===== src/rtl/alu_wb_stage.sv =====
// ALU write-back stage: 2-entry in-order result buffer plus architectural C/Z/N/V flags.
// Define ALU_WB_FWD_EN to add the Fwd_* bypass outputs exposing the newest buffered entry.
module alu_wb_stage #(
    parameter int WIDTH    = 16,
    parameter int REG_BITS = 3
) (
    input  logic                Clk,
    input  logic                Rst_n,
    input  logic                In_Valid,
    output logic                In_Ready,
    input  logic [WIDTH-1:0]    Res,
    input  logic                CO,
    input  logic                OV,
    input  logic [REG_BITS-1:0] Rd,
    input  logic                Flag_We,
    input  logic                Set_C,
    input  logic                Clr_C,
    output logic                Out_Valid,
    input  logic                Out_Ready,
    output logic [WIDTH-1:0]    Out_Res,
    output logic [REG_BITS-1:0] Out_Rd,
    output logic [3:0]          Flags,
    output logic                CI
`ifdef ALU_WB_FWD_EN
    ,
    output logic                Fwd_Valid,
    output logic [REG_BITS-1:0] Fwd_Rd,
    output logic [WIDTH-1:0]    Fwd_Res
`endif
);

    localparam int EW = WIDTH + REG_BITS;

    // Entries packed as {rd, res}; head_q is always the oldest, tail_q only meaningful at count 2.
    logic [EW-1:0] head_q, head_d;
    logic [EW-1:0] tail_q, tail_d;
    logic [1:0]    count_q, count_d;
    logic [3:0]    flags_q, flags_d;

    logic          push;
    logic          pop;
    logic [EW-1:0] new_entry;

    assign In_Ready  = (count_q < 2'd2);
    assign Out_Valid = (count_q != 2'd0);
    assign push      = In_Valid && In_Ready;
    assign pop       = Out_Valid && Out_Ready;
    assign new_entry = {Rd, Res};

    always_comb begin
        head_d  = head_q;
        tail_d  = tail_q;
        count_d = count_q;
        if (push && pop) begin
            // Only reachable with count 1: the incoming entry replaces the departing head.
            head_d = new_entry;
        end else if (push) begin
            if (count_q == 2'd0) begin
                head_d = new_entry;
            end else begin
                tail_d = new_entry;
            end
            count_d = count_q + 2'd1;
        end else if (pop) begin
            // On the last pop the head is left in place so Out_* keeps its final value.
            if (count_q == 2'd2) begin
                head_d = tail_q;
            end
            count_d = count_q - 2'd1;
        end
    end

    always_comb begin
        flags_d = flags_q;
        if (push && Flag_We) begin
            flags_d[0] = CO;
            flags_d[1] = (Res == '0);
            flags_d[2] = Res[WIDTH-1];
            flags_d[3] = OV;
        end else if (Set_C) begin
            flags_d[0] = 1'b1;
        end else if (Clr_C) begin
            flags_d[0] = 1'b0;
        end
    end

    always_ff @(posedge Clk or negedge Rst_n) begin
        if (!Rst_n) begin
            head_q  <= '0;
            tail_q  <= '0;
            count_q <= 2'd0;
            flags_q <= 4'b0000;
        end else begin
            head_q  <= head_d;
            tail_q  <= tail_d;
            count_q <= count_d;
            flags_q <= flags_d;
        end
    end

    assign Out_Res = head_q[WIDTH-1:0];
    assign Out_Rd  = head_q[EW-1:WIDTH];
    assign Flags   = flags_q;
    assign CI      = flags_q[0];

`ifdef ALU_WB_FWD_EN
    logic [EW-1:0] fwd_entry;

    assign fwd_entry = (count_q == 2'd2) ? tail_q : head_q;
    assign Fwd_Valid = (count_q != 2'd0);
    assign Fwd_Res   = fwd_entry[WIDTH-1:0];
    assign Fwd_Rd    = fwd_entry[EW-1:WIDTH];
`endif

endmodule

===== config.mk =====
export PLATFORM = ihp-sg13g2
export DESIGN_NAME = alu_wb_stage
export DESIGN_NICKNAME = d
export VERILOG_FILES = /design/src/rtl/alu_wb_stage.sv
export SDC_FILE = /design/constraint.sdc
export NUM_CORES = 1
export LEC_CHECK = 0
export ABC_AREA = 1
export BUFFER_PORTS_ARGS = -buffer_cell sg13g2_buf_2
export CORE_MARGIN = 17
export CORE_UTILIZATION = 45
export DETAILED_ROUTE_END_ITERATION = 12
export GPL_TIMING_DRIVEN = 0
export HOLD_SLACK_MARGIN = 0.12
export PLACE_DENSITY_LB_ADDON = 0.12
export SYNTH_ARGS = -nofsm -noshare
export SYNTH_HDL_FRONTEND = slang
export SYNTH_SLANG_ARGS = --single-unit

===== constraint.sdc =====
create_clock -name Clk -period 2.13 [get_ports Clk]
set_input_delay 0.1065 -clock Clk [delete_from_list [all_inputs] [get_ports Clk]]
set_output_delay 0.1065 -clock Clk [all_outputs]
set_load 0.02 [all_outputs]

=== After elaboration in Yosys (flattened, before gate mapping) ===
Index checks and enable logic that the tools add are counted.

* Reduce and logical (&&, ||, !) cells: 14
* Add/sub/neg operators: 2
* Magnitude comparators: 1
* Bitwise gates (word level): 2
* Eq/ne operators: 2
* Muxes and demuxes: 10

{| class="wikitable"
|+ Operator list
! operator !! number
|-
| 19-bit two-way mux || 5
|-
| 16-bit logical NOT || 1
|-
| 3-bit nonzero test || 3
|-
| 3-bit AND reduction || 2
|-
| 1-bit logical AND || 4
|-
| 2-bit two-way mux || 2
|-
| 2-bit nonzero test || 2
|-
| 1-bit two-way mux || 3
|-
| 3-bit by 1-bit != test with 1-bit output (second input constant) || 1
|-
| 2-bit by 1-bit adder with 2-bit output (second input constant) || 1
|-
| 2-bit equality test (second input constant) || 1
|-
| 2-bit logical NOT || 1
|-
| 2-bit < comparator (second input constant) || 1
|-
| 1-bit NOT || 2
|-
| 2-bit AND reduction || 1
|-
| 2-bit by 1-bit subtractor with 2-bit output (second input constant) || 1
|}

* Bits of input ports: 28
* Logic and storage cells: 36
* Output and inout port bits: 26
* Bits in registers: 44

=== Logic depth before layout (Yosys ltp) ===
* Depth after elaboration: 5
* Mapped depth: 9
* Gate-level depth less buffers: 7

=== Worst setup path after synthesis ===
OpenSTA, ideal clock, no wires.

* Kind: reg-to-reg
* From: reg count_q[1]
* To: reg tail_q[11]
* Setup slack: 1.305 ns
* Cell stages (with the launch flop): 9
* Period minus slack after synthesis: 0.825 ns
* Path buffers: 2
* Data required time: 2.008 ns
* Data arrival time: 0.703 ns
* Setup time: 0.122 ns
* Cell sequence: dfrbpq_1 inv_4 nand2_2 inv_2 nand2_2 inv_2 buf_8 buf_8 o21ai_1

* Word-level cells in the longest chain between the ends: 5
* Elaborated cells between the ends (all ways): 9
* Classes of those cells: order compare (1); bitwise (2); reduce/logical (6)

{| class="wikitable"
|+ Ends and longest elaborated chain
! what !! line !! text
|-
| from (decl) || 37 || <nowiki>logic [1:0] count_q, count_d;</nowiki>
|-
| from (signal assigned) || 96 || <nowiki>count_q <= count_d;</nowiki>
|-
| 2-bit < comparator * || 44 || <nowiki>assign In_Ready = (count_q < 2'd2);</nowiki>
|-
| via In_Ready || 10 || <nowiki>output logic In_Ready,</nowiki>
|-
| 1-bit logical AND * || 46 || <nowiki>assign push = In_Valid && In_Ready;</nowiki>
|-
| 1-bit logical AND || 54 || <nowiki>if (push && pop) begin</nowiki>
|-
| 1-bit NOT (no source line) || -- ||
|-
| 3-bit AND reduction (no source line) * || -- ||
|-
| to (signal assigned) || 95 || <nowiki>tail_q <= tail_d;</nowiki>
|-
| to (decl) || 36 || <nowiki>logic [EW-1:0] tail_q, tail_d;</nowiki>
|}

The timed path passes the listed nets; every way through them passes the cells marked *.
A chain may end at the register's enable or synchronous reset.

=== Worst setup path in the final report ===
* From: in In_Valid
* To: reg tail_q[17]

* Word-level cells in the longest chain between the ends: 4

{| class="wikitable"
|+ Ends and longest elaborated chain
! what !! line !! text
|-
| from (decl) || 9 || <nowiki>input logic In_Valid,</nowiki>
|-
| 1-bit logical AND * || 46 ||
|-
| 1-bit logical AND || 54 ||
|-
| 1-bit NOT (no source line) || -- ||
|-
| 3-bit AND reduction (no source line) * || -- ||
|}

Every way passes the cells marked *; elsewhere a longest branch is shown, timed or not.

==> results.tsv <==
metric	value	unit
initial_core_util	47.2	%
post-route-period-util	71.0	%
ys_ff_latch	44	
ir_drop	5610	uV
fp.dieArea	15600	um^2
place_hpwl	6010	um
setup_viol	0	
gp_congestion	0.489	
synth.area.top_cells	dfrbpq_1 58%, nand2_1 8.4%, o21ai_1 8.3%	
grt_pass1_vias	2021	
final_cell_mix	57 x buf_2, 44 x dfrbpq_1, 43 x nand2_1, 34 x o21ai_1, 33 x nor2_1	
tap_cells	0	
wl_per_cell	23.7	um
grt_max_degree	9	
core_area	7850	um^2
crit_chain	dlygate4sd3_1, buf_2, nand2_2, inv_2, nand2_2, buf_1, inv_2, buf_8, buf_1, buf_8, buf_1, o21ai_1	
p_leak	0.216	uW
crit_fanout	8	
r2r_cells	10	
fmax	0.661	GHz
worstHoldPathCells	4	
seq_area_frac_synth	58.2	%
internal_power	2220	uW
cellPowerDensity	632	nW/um^2
antenna_left	0	
clock_skew	0.00510	ns
drv_fanout	0	
die-height	125	um
critPathMostFrequentCell	buf_1	
yosysTopAreaCell	dfrbpq_1	
routed_via_density	5.53	
row_count	23	
clock_latency	0.24	ns
required	2.24	ns
startpoint_type	input port	
total_power	3090	uW
antenna_cells	0	
maxCapViolations	0	
final_common_cell	buf_2	
dp.cells	301	
io_pins	54	
cp_slowest_cell	dlygate4sd3_1	
routed_wl	8030	um
portBuffers	53	
drive_above_1_share	23.0	%
p_switching	867	uW
min_path_type	input port to flop	
setup_tns	0	ns
synth_top_area_share	58.2	%
slew_headroom	89.7	%
cts_buffer_depth	2	
report.final.slew_viol_count	0	
status	completed	
cts_tree	built	
cp-end-kind	flop	
rsz0062_at_grt	no	
period_minus_slack	1.51	ns
crit_type	input port to flop	
cts_buffers	9	
synth_warnings	1	
dr.pass1.iters	4	
pwr-share-seq	56.2	%
drtIter0Drc	97	
areaGrowthSynthToFinish	32.0	%
grt_pass1_wl	13000	um
die_w	125	um
finalHoldViolCount	0	
syn_avg_cell_area	16.3	um^2
vias	1876	
overflow	0	
path_clk_slew	0.05	ns
synth_nets	256	
crit_path_max_incr_delay	0.35	ns
cts_setup_buffers	0	
cts.sinks	44	
final_cells	339	
htreeDepth	3	
track_usage	7.64	%
tightest_slew	0.258	ns
root_buffer	buf_4	
synth_cell_types	18	
synthCells	228	
p_comb_share	32.4	%
drc	0	
swShare	28.1	%
syn_area	3710	um^2
worst_ep_arrival_time	1.62	ns
antenna_found_initial	0	
power.share.clock	11.3	%
nets	365	
-- registers in the layout (all words and copies together), names as in the netlist --
signal	flops
count_q	2
tail_q	19
head_q	19
Flags	4
-- cells by family after synthesis --
group	synth area share, %
simple gates	17.0
flops	58.2
buf+inv	8.67
mux	1.47
compound gates	14.7
-- cell usage after synthesis, drive strengths merged --
| library cell | instances |
|---|---|
| nand2 | 45 |
| dfrbpq | 44 |
| nor2 | 34 |
| o21ai | 34 |
| a21oi | 26 |
| inv | 24 |
| buf | 13 |
| mux2 | 3 |
| nand3 | 3 |
| nand2b | 1 |
| nor3 | 1 |
-- per-stage QoR --
stage / cell area, um^2 / util (%) / setup WS [ns] / hold WS (ns)
detailed placement: 4330 / 55.2 / 0.706 / 0.283
global placement: 4190 / 53.4 / 1.20 / 0.278
finish: 4890 / 62.3 / 0.618 / 0.135
floorplan: 3710 / - / 1.31 / 0.204
CTS: 4890 / 62.3 / 0.648 / 0.129
global route: 4890 / 62.3 / 0.504 / 0.135
-- critical path, delay by kind of cell --
family | cells | cell delay (ns)
AO/OA/AOI/OAI | 1 | 0.10
AND/OR/NAND/NOR | 2 | 0.13
buffers and inverters | 9 | 1.31
-- timing repair --
item | CTS | global route
endpoints found under the hold margin | 33 | 0
hold buffers | 25 | 0
gates resized for setup | 0 | 0
-- worst paths after layout --
path	startpoint	endpoint	slack [ns]
worst min-delay path	Out_Ready	count_q[0]	0.14
min in group asynchronous	Rst_n	tail_q[2]	0.18
worst min register to register	tail_q[13]	tail_q[13]	0.30
worst max register to register	count_q[0]	tail_q[17]	0.67
worst max-delay path	In_Valid	tail_q[17]	0.62
max in group asynchronous	Rst_n	head_q[0]	1.63
-- area by class of cell --
class	count	area, um^2
Clock inverter	4	21.8
Fill cell	425	2950
Inverter	24	140
Clock buffer	9	131
Sequential cell	44	2160
Multi-Input combinational cell	147	1230
Timing Repair Buffer	98	1030
Buffer	13	181
-- power by group through the flow --
| stage | combinational, uW | clock (uW) | sequential (uW) |
|---|---|---|---|
| after global routing | 1110 | 391 | 1760 |
| final | 1000 | 350 | 1740 |
| after CTS | 1010 | 358 | 1740 |
| after detailed placement | 958 | 0 | 1750 |
| after floorplan | 489 | 0 | 1840 |
| after global placement | 902 | 0 | 1740 |
-- per-layer routing --
layer   vias up  wire length (um)  global-route usage, %
Metal1      984                 -                      -
Metal2      854              4270                   19.8
Metal3       38              3610                   11.8
Metal4        0               154                      0
Metal5        -                 0                      0
Note: power is estimated with default switching activity, not from simulation.
